==> config.mk <==
export PLATFORM = ihp-sg13g2
export DESIGN_NAME = rshift_seq
export DESIGN_NICKNAME = d
export VERILOG_FILES = /design/src/rtl/rshift_seq.sv
export SDC_FILE = /design/constraint.sdc
export NUM_CORES = 1
export LEC_CHECK = 0
export BUFFER_PORTS_ARGS = -buffer_cell sg13g2_buf_1
export CORE_AREA = 18 18 145 148
export CTS_CLUSTER_DIAMETER = 40
export DETAILED_ROUTE_END_ITERATION = 10
export DIE_AREA = 0 0 163 166
export PLACE_DENSITY = 0.82
export RECOVER_POWER = 100
export SLEW_MARGIN = 20
export SYNTH_ARGS = -nofsm -noshare
export SYNTH_HDL_FRONTEND = slang
export SYNTH_SLANG_ARGS = --single-unit
==> constraint.sdc <==
create_clock -name clock -period 3.2 [get_ports clock]
set_input_delay 0 -clock clock [delete_from_list [all_inputs] [get_ports clock]]
set_output_delay 0 -clock clock [all_outputs]
set_load 0.005 [all_outputs]
==> src/rtl/rshift_seq.sv <==
// ---------------------------------------------------------------------------
// rshift_seq -- multi-cycle right shifter (SRL / SRA, optional rotate-right)
//
// Resolves one shift-amount bit per clock, MSB first. A request is accepted
// in IDLE (or in DONE while the result is being consumed). It then spends
// SHAMT_W clocks in SHIFT and presents the result in DONE until the consumer
// takes it. Latency is fixed and does not depend on the shift distance.
//
// Handshake (both sides): a transfer happens on a rising clock edge where
// valid and ready are both high. The producer holds its data and valid
// until that edge. Ready may depend combinationally on the peer's ready
// (in_ready follows out_ready while in DONE), but never on in_valid.
//
// Optional feature: define RSHIFT_ROTATE_EN to add the `rotate` input.
// rotate=1 selects rotate-right and takes priority over arith.
//
// Ports
//   clock      in   1        rising-edge clock
//   reset      in   1        asynchronous, active-high reset
//   in_valid   in   1        request present on operand/shift_amt/arith
//   in_ready   out  1        request can be accepted this cycle
//   operand    in   WIDTH    value to shift
//   shift_amt  in   SHAMT_W  shift distance, 0..WIDTH-1
//   arith      in   1        1 = sign fill, 0 = zero fill
//   rotate     in   1        (RSHIFT_ROTATE_EN only) 1 = rotate-right
//   out_valid  out  1        result holds a completed shift
//   out_ready  in   1        consumer takes result this cycle
//   result     out  WIDTH    shifted value, held until next completion/reset
//   busy       out  1        high while in SHIFT
//   dbg_state  out  2        current FSM state (0=IDLE, 1=SHIFT, 2=DONE)
// ---------------------------------------------------------------------------
module rshift_seq #(
    parameter int WIDTH   = 32,
    parameter int SHAMT_W = 5
) (
    input  logic               clock,
    input  logic               reset,
    input  logic               in_valid,
    output logic               in_ready,
    input  logic [WIDTH-1:0]   operand,
    input  logic [SHAMT_W-1:0] shift_amt,
    input  logic               arith,
`ifdef RSHIFT_ROTATE_EN
    input  logic               rotate,
`endif
    output logic               out_valid,
    input  logic               out_ready,
    output logic [WIDTH-1:0]   result,
    output logic               busy,
    output logic [1:0]         dbg_state
);

    // Stage counter only needs to reach SHAMT_W-1.
    localparam int K_W = (SHAMT_W > 1) ? $clog2(SHAMT_W) : 1;
    localparam logic [K_W-1:0]   K_LAST  = K_W'(SHAMT_W - 1);
    localparam logic [SHAMT_W:0] WIDTH_L = (SHAMT_W + 1)'(WIDTH);

    typedef enum logic [1:0] {
        IDLE  = 2'd0,
        SHIFT = 2'd1,
        DONE  = 2'd2
    } state_t;

    state_t             state_q;
    logic [WIDTH-1:0]   acc_q;
    logic [WIDTH-1:0]   acc_d;
    logic [SHAMT_W-1:0] amt_q;
    logic               mode_q;
    logic [K_W-1:0]     k_q;
    logic [WIDTH-1:0]   result_q;
    logic               out_valid_q;
    logic               busy_q;
    logic               accept;
`ifdef RSHIFT_ROTATE_EN
    logic               rot_q;
    logic [SHAMT_W:0]   back;
`endif

    logic [SHAMT_W-1:0] step;
    logic [WIDTH-1:0]   shr;
    logic [WIDTH-1:0]   sra;
    logic [WIDTH-1:0]   shifted;

    // in_ready is the only combinational output: in DONE a new request can
    // be taken on the same edge that the current result is consumed.
    always_comb begin
        in_ready = 1'b0;
        case (state_q)
            IDLE:    in_ready = 1'b1;
            SHIFT:   in_ready = 1'b0;
            DONE:    in_ready = out_ready;
            default: in_ready = 1'b0;
        endcase
    end

    assign accept = in_valid && in_ready;

    // One stage of the barrel: distance 2^k, applied only if amt[k] is set.
    // For SRA the fill comes from acc's MSB, which still holds the original
    // sign because every earlier stage also sign-filled.
    always_comb begin
        step    = SHAMT_W'(1) << k_q;
        shr     = acc_q >> step;
        sra     = $signed(acc_q) >>> step;
        shifted = mode_q ? sra : shr;
`ifdef RSHIFT_ROTATE_EN
        // step >= 1, so back stays below WIDTH and the left shift is legal.
        back = WIDTH_L - {1'b0, step};
        if (rot_q) begin
            shifted = shr | (acc_q << back);
        end
`endif
        acc_d = amt_q[k_q] ? shifted : acc_q;
    end

    always_ff @(posedge clock or posedge reset) begin
        if (reset) begin
            state_q     <= IDLE;
            acc_q       <= '0;
            amt_q       <= '0;
            mode_q      <= 1'b0;
            k_q         <= '0;
            result_q    <= '0;
            out_valid_q <= 1'b0;
            busy_q      <= 1'b0;
`ifdef RSHIFT_ROTATE_EN
            rot_q       <= 1'b0;
`endif
        end else if (accept) begin
            // Covers IDLE and DONE-with-consume: inputs are sampled only here.
            acc_q       <= operand;
            amt_q       <= shift_amt;
            mode_q      <= arith;
`ifdef RSHIFT_ROTATE_EN
            rot_q       <= rotate;
`endif
            k_q         <= K_LAST;
            out_valid_q <= 1'b0;
            busy_q      <= 1'b1;
            state_q     <= SHIFT;
        end else begin
            case (state_q)
                IDLE: begin
                    state_q <= IDLE;
                end
                SHIFT: begin
                    acc_q <= acc_d;
                    if (k_q == '0) begin
                        result_q    <= acc_d;
                        out_valid_q <= 1'b1;
                        busy_q      <= 1'b0;
                        state_q     <= DONE;
                    end else begin
                        k_q <= k_q - 1'b1;
                    end
                end
                DONE: begin
                    if (out_ready) begin
                        out_valid_q <= 1'b0;
                        state_q     <= IDLE;
                    end
                end
                default: begin
                    out_valid_q <= 1'b0;
                    busy_q      <= 1'b0;
                    state_q     <= IDLE;
                end
            endcase
        end
    end

    assign out_valid = out_valid_q;
    assign result    = result_q;
    assign busy      = busy_q;
    assign dbg_state = state_q;

endmodule
# == Word level (Yosys, flattened, before mapping) ==
# Cells that the tools add are included.
# totals
ff_bits,77
input_bits,42
word_cells,52
# classes
n_addsub,1
magnitude_cmp,1
n_eq_ne,7
shifts,3
mux,21
bitwise,1
n_reduce_logical,10
# op_table
cell,count
32-bit two-way mux,4
32-bit by 5-bit >> shifter with 32-bit output,1
32-bit by 5-bit >>> shifter with 32-bit output,1
3-bit two-way mux,3
1-bit two-way mux,6
2-bit two-way mux,3
3-bit inequality test (second input constant),2
2-bit AND reduction,3
3-bit AND reduction,2
1-bit by 3-bit << shifter with 5-bit output (first input constant),1
3-bit by 4-bit less-than comparator with 1-bit output (second input constant),1
2-bit inequality test (second input constant),2
1-bit case mux with 2 select lines,2
2-bit case mux with 2 select lines,1
1-bit binary-select mux with 3-bit select,1
3-bit logical NOT,1
1-bit case mux with 3 select lines,1
3-bit by 1-bit subtractor with 3-bit output (second input constant),1
2-bit by 1-bit == test with 1-bit output (second input constant),1
2-bit == test (second input constant),1
2-bit logical NOT,1
2-bit by 1-bit inequality test with 1-bit output (second input constant),1
2-bit nonzero test,1
2-bit OR reduction,1
2 further kinds,2

# == Logic depth before layout (Yosys ltp) ==
# Gate-level depths: netlist of run 1.
# logic_depth
ltp_word,6
depth_mapped,9
ltp_nobuf,6

# == Worst setup path after synthesis of run 1 ==
# No wires, ideal clock.
# synth_path
kind,flip-flop to flip-flop
start,register k_q[2]
end,"register result_q[17], in the netlist result[17]"
setup_ps,130
t_arrival_ps,1049
required_ps,3070
path_slack_ps,2021
stages_incl_launch_ff,9
cell_sequence,dfrbpq_1 buf_8 mux2_1 mux2_1 a21oi_2 buf_8 a221oi_1 a21o_1 o21ai_1
# synth_between
elab_chain_cells,4
# synth_rtl
element,line,text
"start, declared",69,logic [K_W-1:0] k_q;
"start signal, assigned",154,k_q <= k_q - 1'b1;
1-bit by 3-bit << shifter with 5-bit output,102,step = SHAMT_W'(1) << k_q;
32-bit by 5-bit >> shifter with 32-bit output / 32-bit by 5-bit >>> shifter with 32-bit output (equally long branches),"103, 104",
32-bit two-way mux,105,shifted = mode_q ? sra : shr;
32-bit two-way mux,113,acc_d = amt_q[k_q] ? shifted : acc_q;
"end signal, assigned",123,result_q <= '0;
"end signal, assigned",149,result_q <= acc_d;
"end, declared",70,logic [WIDTH-1:0] result_q;
# Parallel ways exist; a longest one is shown, timed or not. The select of a mux whose other input is x is not followed.
# A chain may end at the register's enable or synchronous reset.

# == Final worst setup path of run 1 ==
# layout_path
start,register k_q[2]
end,"register result_q[31], in the netlist result[31]"
# The elaborated chain is that of the path after synthesis.

==> out/qor.yml, run 1 <==
insertion_delay_ns: 0.34
post-route-util: 0.6691
finalNetCount: 841
violations: "fanout limit"
setup_viol: 0
track_usage: 0.1183
setup-tns-final_ns: 0
vias: 5716
clkTransAtPathRegs_ns: 0.03
cts_root_buffer: "buf_4"
worstPathArrival_ns: 2.18
ctsHoldBuffers: 41
crit_path_start_kind: "flop"
status: "finished, violations left"
cts_tree: "done"
yosysWarnings: 1
syn_inst: 655
n_tap_cell: 0
synth_fp_nets: 697
clock.fmax_mhz: 505.4
hold_viol: 0
drive_gt1_frac: 0.02500
worstPathMaxFanout: 8
cts_resized: 0
firstDrtPassIters: 5
postSynthAreaPerCell_um2: 14.39
ctsHtreeMaxLevel: 4
placement.cell_area_mm2: 0.009832
die_y_um: 166
final_cell_mix: "157 x buf_1, 105 x o21ai_1, 77 x dfrbpq_1"
initial_core_util: 0.5785
routed_wl_um: 23760
post-route-min-period_ns: 1.979
io_pins: 79
synth_area_mm2: 0.009422
power_density_mw_per_mm2: 504.5
hold_class: "in2reg"
viasPerCell: 7.145
rsz0062_at_grt: "false"
maxSlewViolCount: 0
tightest_slew_ns: 0.4903
wl_metal4_um: 2340
gp_congestion: 0.5610
crit_type: "reg2reg"
slew_headroom: 0.8045
grt-ovfl-total: 0
grt_pass1_vias: 5644
wl_metal3_um: 10640
worstPathRequired_ns: 3.40
hpwlAfterDp_um: 18020
dieWidth_um: 163
postCtsSetupRepairBufs: 0
cts_buffer_depth: 2
end_kind: "flop"
numCtsBuffers: 17
grt_pass1_wl_um: 37610
die_area_mm2: 0.02706
leakage_uw: 0.4066
max_cap_violations: 0
ys_ff_latch: 77
ys_seq_area_frac: 0.4004
core_mm2: 0.01629
first_iter_violations: 529
finClkSkew_ns: 0.007282
yosysUniqueCellTypes: 30
io_buffer_count: 78
ir_drop_mv: 7.348
grt_max_degree: 17
metal2Wirelength_um: 10660
drc: 0
post_drt_wl_per_cell_um: 29.70
n_antenna_cell: 0
postRouteAntennaNets: 0
period_share: 0.6184
final_common_cell: "buf_1"
area_delta_synth_final_pct: 15.66
antenna_found_initial: 0
clock-sinks: 77
rows: 34
fanout_violations: 1
design_area_mm2: 0.01090
r2r_setup_slack_ns: 1.22
power by group:
part	internal, uW	switching, uW
Combinational	991	1590
Sequential	1950	331
Clock	380	252
Total	3320	2180
metrics by stage:
stage	setup slack, ns	cells	total power, uW	hold WS (ns)
final	1.221	800	5498	0.1994
after global routing	0.9915	800	5830	0.1837
after CTS	1.268	800	5421	0.1740
after detailed placement	1.309	739	4746	0.1653
after global placement	1.334	739	4670	0.1558
after floorplan	1.654	655	4128	0.08638
cells by family (layout without fill, tap and decap cells):
kind of cell,Yosys count,count (layout),share of synthesized area
compound gates,242,242,0.2633
buf+inv,109,254,0.09823
flops,77,77,0.4004
mux,31,31,0.06395
simple gates,196,196,0.1741
critical path, cell delays in order (launching register included):
cell	delay, ns
dfrbpq_1	0.26
buf_1	0.20
nand2b_1	0.17
a21oi_1	0.07
a21oi_1	0.25
buf_1	0.19
buf_1	0.14
buf_1	0.18
buf_1	0.17
o21ai_1	0.10
o21ai_1	0.11
worst paths after layout:
| check | endpoint | from | depth (start not counted) |
|---|---|---|---|
| setup / recovery | result[31] | k_q[2] | 10 |
| hold / removal | mode_q | arith | 4 |
| setup reg to reg | result[31] | k_q[2] | 10 |
| hold reg to reg | result[29] | result[29] | 2 |
| max in group asynchronous | acc_q[18] | reset | 6 |
| min in group asynchronous | acc_q[12] | reset | 3 |
per-layer routing:
layer,GRT usage,vias to the layer above,part of all wire
Metal3,0.1905,413,0.45
Metal2,0.2810,2608,0.45
Metal1,-,2673,-
Metal4,0.01143,22,0.098
Metal5,0,-,0.0048
synthesized netlist by cell type, drive strengths merged:
| cell | number | area [um^2] |
|---|---|---|
| a21o | 18 | 228.6 |
| a21oi | 42 | 386.5 |
| a221oi | 21 | 304.8 |
| a22oi | 56 | 607.5 |
| and2 | 9 | 81.65 |
| and3 | 2 | 25.40 |
| buf | 73 | 729.4 |
| dfrbpq | 77 | 3772 |
| inv | 36 | 196.0 |
| mux2 | 29 | 526.2 |
| mux4 | 2 | 76.20 |
| nand2 | 72 | 522.5 |
| nand2b | 21 | 196.0 |
| nand3 | 16 | 145.2 |
| nand3b | 2 | 25.40 |
| nand4 | 3 | 32.66 |
| nor2 | 39 | 290.3 |
| nor2b | 10 | 97.98 |
| nor3 | 13 | 117.9 |
| o21ai | 105 | 952.6 |
| or2 | 3 | 27.22 |
| or3 | 5 | 63.50 |
| or4 | 1 | 14.52 |
flip-flops by register name (all words and copies together) (netlist names):
name,count
dbg_state,2
result,32
k_q,3
mode_q,1
out_valid,1
acc_q,32
busy,1
amt_q,5
layout make-up:
| cell class | instances | area, um^2 |
|---|---|---|
| Clock buffer | 17 | 391.9 |
| Multi-Input combinational cell | 469 | 4712 |
| Inverter | 36 | 196.0 |
| Timing Repair Buffer | 198 | 1809 |
| Fill cell | 799 | 5389 |
| Sequential cell | 77 | 3772 |
| Clock inverter | 3 | 16.33 |
(Power assumes the default switching activity.)
==> run 2: changes to the inputs <==
--- a/config.mk
+++ b/config.mk
@@ -6,11 +6,11 @@
 export NUM_CORES = 1
 export LEC_CHECK = 0
 export BUFFER_PORTS_ARGS = -buffer_cell sg13g2_buf_1
-export CORE_AREA = 18 18 145 148
+export CORE_AREA = 18 18 153 156
 export CTS_CLUSTER_DIAMETER = 40
 export DETAILED_ROUTE_END_ITERATION = 10
-export DIE_AREA = 0 0 163 166
-export PLACE_DENSITY = 0.82
+export DIE_AREA = 0 0 171 174
+export PLACE_DENSITY = 0.76
 export RECOVER_POWER = 100
 export SLEW_MARGIN = 20
 export SYNTH_ARGS = -nofsm -noshare
==> constraint.sdc (replaced) <==
create_clock -name clock -period 1.8 [get_ports clock]
set_input_delay 0 -clock clock [delete_from_list [all_inputs] [get_ports clock]]
set_output_delay 0 -clock clock [all_outputs]
set_load 0.005 [all_outputs]
==> out/qor.yml, run 2 (synthesized netlist as in run 1, its figures left out) <==
insertion_delay_ns: 0.34  # about the same
power.switching_uw: 3872  # +78%
crit_type: "reg2reg"
post_drt_wl_per_cell_um: 28.52  # -4.0%
grt_max_degree: 17  # unchanged
internal_power_uw: 6087  # +83%
grt_pass1_vias: 5637  # -0.12%
dieWidth_um: 171  # +4.9%
hold_viol: 0  # unchanged
power_density_mw_per_mm2: 889.3  # +76%
numCtsBuffers: 17  # unchanged
n_tap_cell: 0  # unchanged
grt_pass1_wl_um: 37490  # -0.32%
routed_wl_um: 23700  # -0.24%
cts_tree: "done"
postCtsSetupRepairBufs: 0  # unchanged
rsz0062_at_grt: "false"
track_usage: 0.1082  # -0.01007
violations: "fanout limit"
io_pins: 79  # unchanged
p_clk_frac: 0.113  # -0.002
ctsHtreeMaxLevel: 4  # unchanged
worstPathRequired_ns: 2.03  # -1.37 ns
cts_root_buffer: "buf_4"
postRouteAntennaNets: 0  # unchanged
vias: 5728  # +0.21%
cts_resized: 0  # unchanged
hpwlAfterDp_um: 18610  # +3.3%
crit_path_start_kind: "flop"
clkTransAtPathRegs_ns: 0.03  # about the same
final_common_cell: "buf_1"
clock-sinks: 77  # unchanged
switching_share: 0.3888  # -0.006868
n_fill_cell: 1002  # +25%
core_mm2: 0.01829  # +12%
hold_class: "in2reg"
fanout_violations: 1  # unchanged
pwr-share-comb: 0.480  # +0.010
gp_congestion: 0.5554  # -1.0%
max_cap_violations: 0  # unchanged
first_iter_violations: 565  # +6.8%
final_cell_mix: "177 x buf_1, 105 x o21ai_1, 77 x dfrbpq_1"
cts_buffer_depth: 2  # unchanged
period_share: 0.9053  # +0.2869
post-route-min-period_ns: 1.629  # -0.3493 ns
maxSlewViolCount: 0  # unchanged
viasPerCell: 6.893  # -3.5%
tightest_slew_ns: 0.4014  # -0.08889 ns
antenna_found_initial: 0  # unchanged
setup-tns-final_ns: 0  # unchanged
n_antenna_cell: 0  # unchanged
initial_core_util: 0.5152  # -0.06336
end_kind: "flop"
firstDrtPassIters: 5  # unchanged
seq_power_share: 0.407  # -0.008
leakage_uw: 0.5084  # +25%
drc: 0  # unchanged
area_delta_synth_final_pct: 18.85
die_y_um: 174  # +4.8%
worstPathMaxFanout: 8  # unchanged
slew_headroom: 0.8399  # +0.03545
finClkSkew_ns: 0.01356  # +0.006277 ns
worstPathArrival_ns: 1.86  # -0.32 ns
r2r_setup_slack_ns: 0.17  # -1.05 ns
clock.fmax_mhz: 613.7  # +21%
drive_gt1_frac: 0.03730  # +0.01230
post-route-util: 0.6123  # -0.05682
grt-ovfl-total: 0  # unchanged
io_buffer_count: 78  # unchanged
die_area_mm2: 0.02975  # +10%
finalNetCount: 872  # +3.7%
setup_viol: 0  # unchanged
ir_drop_mv: 18.78  # +160%
rows: 36  # +5.9%
status: "finished, violations left"
run 2: cell types whose count changed in the layout (fill, tap and decap cells not counted), sizes merged:
cell | previous run | this run
buf | 174 | 204
dlygate4sd3 | 41 | 42
run 2: metal layers:
metal | vias to the layer above | routed length, um | GRT usage | share of wire
Metal4 | 11 | 1843 | 0.006859 | 0.078
Metal5 | - | 56 | 0 | 0.0024
Metal2 | 2671 | 11230 | 0.2644 | 0.47
Metal3 | 322 | 10570 | 0.1713 | 0.45
Metal1 | 2724 | - | - | -
run 2: worst paths after layout:
| check | startpoint | endpoint | depth (start not counted) |
|---|---|---|---|
| setup / recovery | k_q[0] | acc_q[18] | 8 |
| hold / removal | arith | mode_q | 4 |
| setup reg to reg | k_q[0] | acc_q[18] | 8 |
| hold reg to reg | result[18] | result[18] | 2 |
| max in group asynchronous | reset | result[3] | 7 |
| min in group asynchronous | reset | acc_q[0] | 3 |
run 2: metrics by stage:
stage	total power (uW)	instances	setup slack (ns)	hold WS, ns	cell area [um^2]
3_5_place_dp	8675	769	0.2662	0.1620	10120
6_report	9959	831	0.1705	0.1818	11200
4_1_cts	9891	831	0.2489	0.1630	11210
3_3_place_gp	8546	768	0.3311	0.1606	10110
5_1_grt	10590	831	0.06222	0.1542	11200
2_1_floorplan	7339	655	0.2543	0.08638	9422
run 2: cell type report:
class | instances | area [um^2] | share of cell area
clock buffer | 17 | 391.9 | 0.03500
clock inverter | 3 | 16.33 | 0.001458
inverter | 36 | 196.0 | 0.01750
multi-input combinational | 469 | 4717 | 0.4213
sequential | 77 | 3772 | 0.3368
timing repair buffer | 229 | 2105 | 0.1879
run 2: power by group through the flow:
stage	Combinational (uW)	Sequential (uW)	Clock [uW]
floorplan	3600	3740	0
global placement	4510	4040	0
detailed placement	4610	4060	0
CTS	4710	4040	1150
global route	5250	4130	1210
finish	4780	4060	1120
run 2: critical path, stage by stage, from the launching register on:
cell	delay (ns)
dfrbpq_1	0.26
buf_1	0.21
inv_1	0.19
a21oi_2	0.22
buf_1	0.20
buf_1	0.19
nor3_1	0.08
a221oi_1	0.11
inv_1	0.06
run 2: what timing repair did:
| action | 4_1_cts | 5_1_grt |
|---|---|---|
| endpoints found under the hold margin | 46 | 0 |
| endpoints found under the setup margin | 0 | 0 |
| hold buffers | 42 | 0 |
==> run 3: changes to the inputs <==
==> constraint.sdc (replaced) <==
create_clock -name clock -period 1.8 [get_ports clock]
set_input_delay 0.09 -clock clock [delete_from_list [all_inputs] [get_ports clock]]
set_output_delay 0.09 -clock clock [all_outputs]
set_load 0.005 [all_outputs]
==> out/qor.yml, run 3 (synthesized netlist as in run 1, its figures left out) <==
cpPeakStageDelay_ns: 0.30  # +0.04 ns
crit_type: "reg2reg"
cp_top_family: "simple AND/OR/NAND/NOR gates"
endpoint: "result[24]"
antenna_found_initial: 0  # unchanged
cts_buffer_depth: 2  # unchanged
cts_resized: 0  # unchanged
postRouteAntennaNets: 0  # unchanged
hold_viol: 0  # unchanged
hpwlAfterDp_um: 18630  # +0.10%
max_cap_violations: 0  # unchanged
clock-sinks: 77  # unchanged
clkTransAtPathRegs_ns: 0.03  # about the same
grt_max_degree: 17  # unchanged
io_buffer_count: 78  # unchanged
grt_pass1_wl_um: 37290  # -0.54%
holdPathStages: 5  # +1
rsz0062_at_grt: "false"
r2r_setup_slack_ns: 0.17  # about the same
n_antenna_cell: 0  # unchanged
r2r_cells: 7  # -1
slew_headroom: 0.8368  # -0.003073
worstPathArrival_ns: 1.84  # -0.02 ns
path_buf_inv: 2  # -3
post-route-min-period_ns: 1.632  # +0.002565 ns
ctsHoldBuffers: 38  # -9.5%
setup-tns-final_ns: 0  # unchanged
clock.fmax_mhz: 612.7  # -0.16%
status: "finished, violations left"
initial_core_util: 0.5152  # unchanged
cts_tree: "done"
worstPathRequired_ns: 2.01  # -0.02 ns
period_share: 0.9067  # +0.001425
numCtsBuffers: 17  # unchanged
crit-reg2reg-launch: "k_q[0]"
tightest_slew_ns: 0.4091  # +0.007704 ns
postCtsSetupRepairBufs: 0  # unchanged
n_fill_cell: 992  # -1.0%
die_area_mm2: 0.02975  # unchanged
area_delta_synth_final_pct: 17.39
slowest_stage: "nor2_1"
drive_gt1_frac: 0.03663  # -0.0006744
gp_congestion: 0.5498  # -1.0%
setup_viol: 0  # unchanged
end_kind: "flop"
track_usage: 0.1083  # about the same
grt-ovfl-total: 0  # unchanged
violations: "fanout limit"
drc: 0  # unchanged
cp_num_cells: 7  # -1
crit_start: "k_q[0]"
firstDrtPassIters: 5  # unchanged
ir_drop_mv: 12.19  # -35%
leakage_uw: 0.5141  # +1.1%
timing.rr.end: "result[24]"
hold_class: "in2reg"
finalNetCount: 860  # -1.4%
worstPathMaxFanout: 8  # unchanged
path_cells: "or2_1 > nor2_1 > nand2_1 > buf_1 > buf_1 > a21oi_1 > a22oi_1"
vias: 5711  # -0.30%
ctsHtreeMaxLevel: 4  # unchanged
post-route-util: 0.6048  # -0.007540
cts_root_buffer: "buf_4"
io_pins: 79  # unchanged
viasPerCell: 6.973  # +1.2%
crit_path_start_kind: "flop"
first_iter_violations: 469  # -17%
hold_slack_ns: 0.06055  # -0.1212 ns
die_y_um: 174  # unchanged
power_density_mw_per_mm2: 897.8  # +0.95%
post_drt_wl_per_cell_um: 29.26  # +2.6%
grt_pass1_vias: 5539  # -1.7%
final_cell_mix: "171 x buf_1, 105 x o21ai_1, 77 x dfrbpq_1"
routed_wl_um: 23960  # +1.1%
maxSlewViolCount: 0  # unchanged
core_mm2: 0.01829  # unchanged
rows: 36  # unchanged
finClkSkew_ns: 0.01479  # +0.001227 ns
crit_path_frequent_cell: "buf_1"
insertion_delay_ns: 0.34  # about the same
dieWidth_um: 171  # unchanged
n_tap_cell: 0  # unchanged
final_common_cell: "buf_1"
fanout_violations: 1  # unchanged
## run 3: cell types whose count changed in the layout (fill, tap and decap cells not counted)
cell           before  now
buf_2               7    6
buf_1             177  171
dlygate4sd3_1      42   38
nor2_2              0    1
buf_8              19   18
nor2_1             39   38
## run 3: metal layers
metal   routed length [um]  GRT usage
Metal4                1969   0.004026
Metal2               11200     0.2660
Metal3               10670     0.1726
Metal5                 130          0
## run 3: power breakdown
group / total, uW / internal [uW] / switching [uW]
sequential: 4070 / 3470 / 601
combinational: 4740 / 1910 / 2830
clock: 1120 / 675 / 449
## run 3: worst min path at each step
stage,startpoint,endpoint,slack [ns]
after detailed placement,arith,mode_q,0.25
after global placement,operand[31],acc_q[31],0.25
after global routing,in_valid,out_valid,0.06
after CTS,in_valid,out_valid,0.04
after floorplan,operand[31],acc_q[31],0.19
final,in_valid,out_valid,0.06
## run 3: metrics by stage
stage	setup slack (ns)	total power (uW)	std cells	cell area, um^2
after floorplan	0.1643	7339	655	9422
after global placement	0.3431	8564	761	10080
after detailed placement	0.2671	8692	761	10080
after CTS	0.2390	9893	819	11110
after global routing	0.06853	10540	819	11060
final	0.1680	9930	819	11060
## run 3: final cells by class
class / instances / area [um^2] / area share
Multi-Input combinational cell: 469 / 4721 / 0.4268
Sequential cell: 77 / 3772 / 0.3410
Timing Repair Buffer: 217 / 1963 / 0.1775
Clock buffer: 17 / 391.9 / 0.03543
Inverter: 36 / 196.0 / 0.01772
Clock inverter: 3 / 16.33 / 0.001476
## run 3: worst register-to-register path, stage by stage, from the launching register on
cell and delay [ns]:
dfrbpq_1 0.25, or2_1 0.22, nor2_1 0.30, nand2_1 0.20, buf_1 0.20, buf_1 0.18
a21oi_1 0.10, a22oi_1 0.06
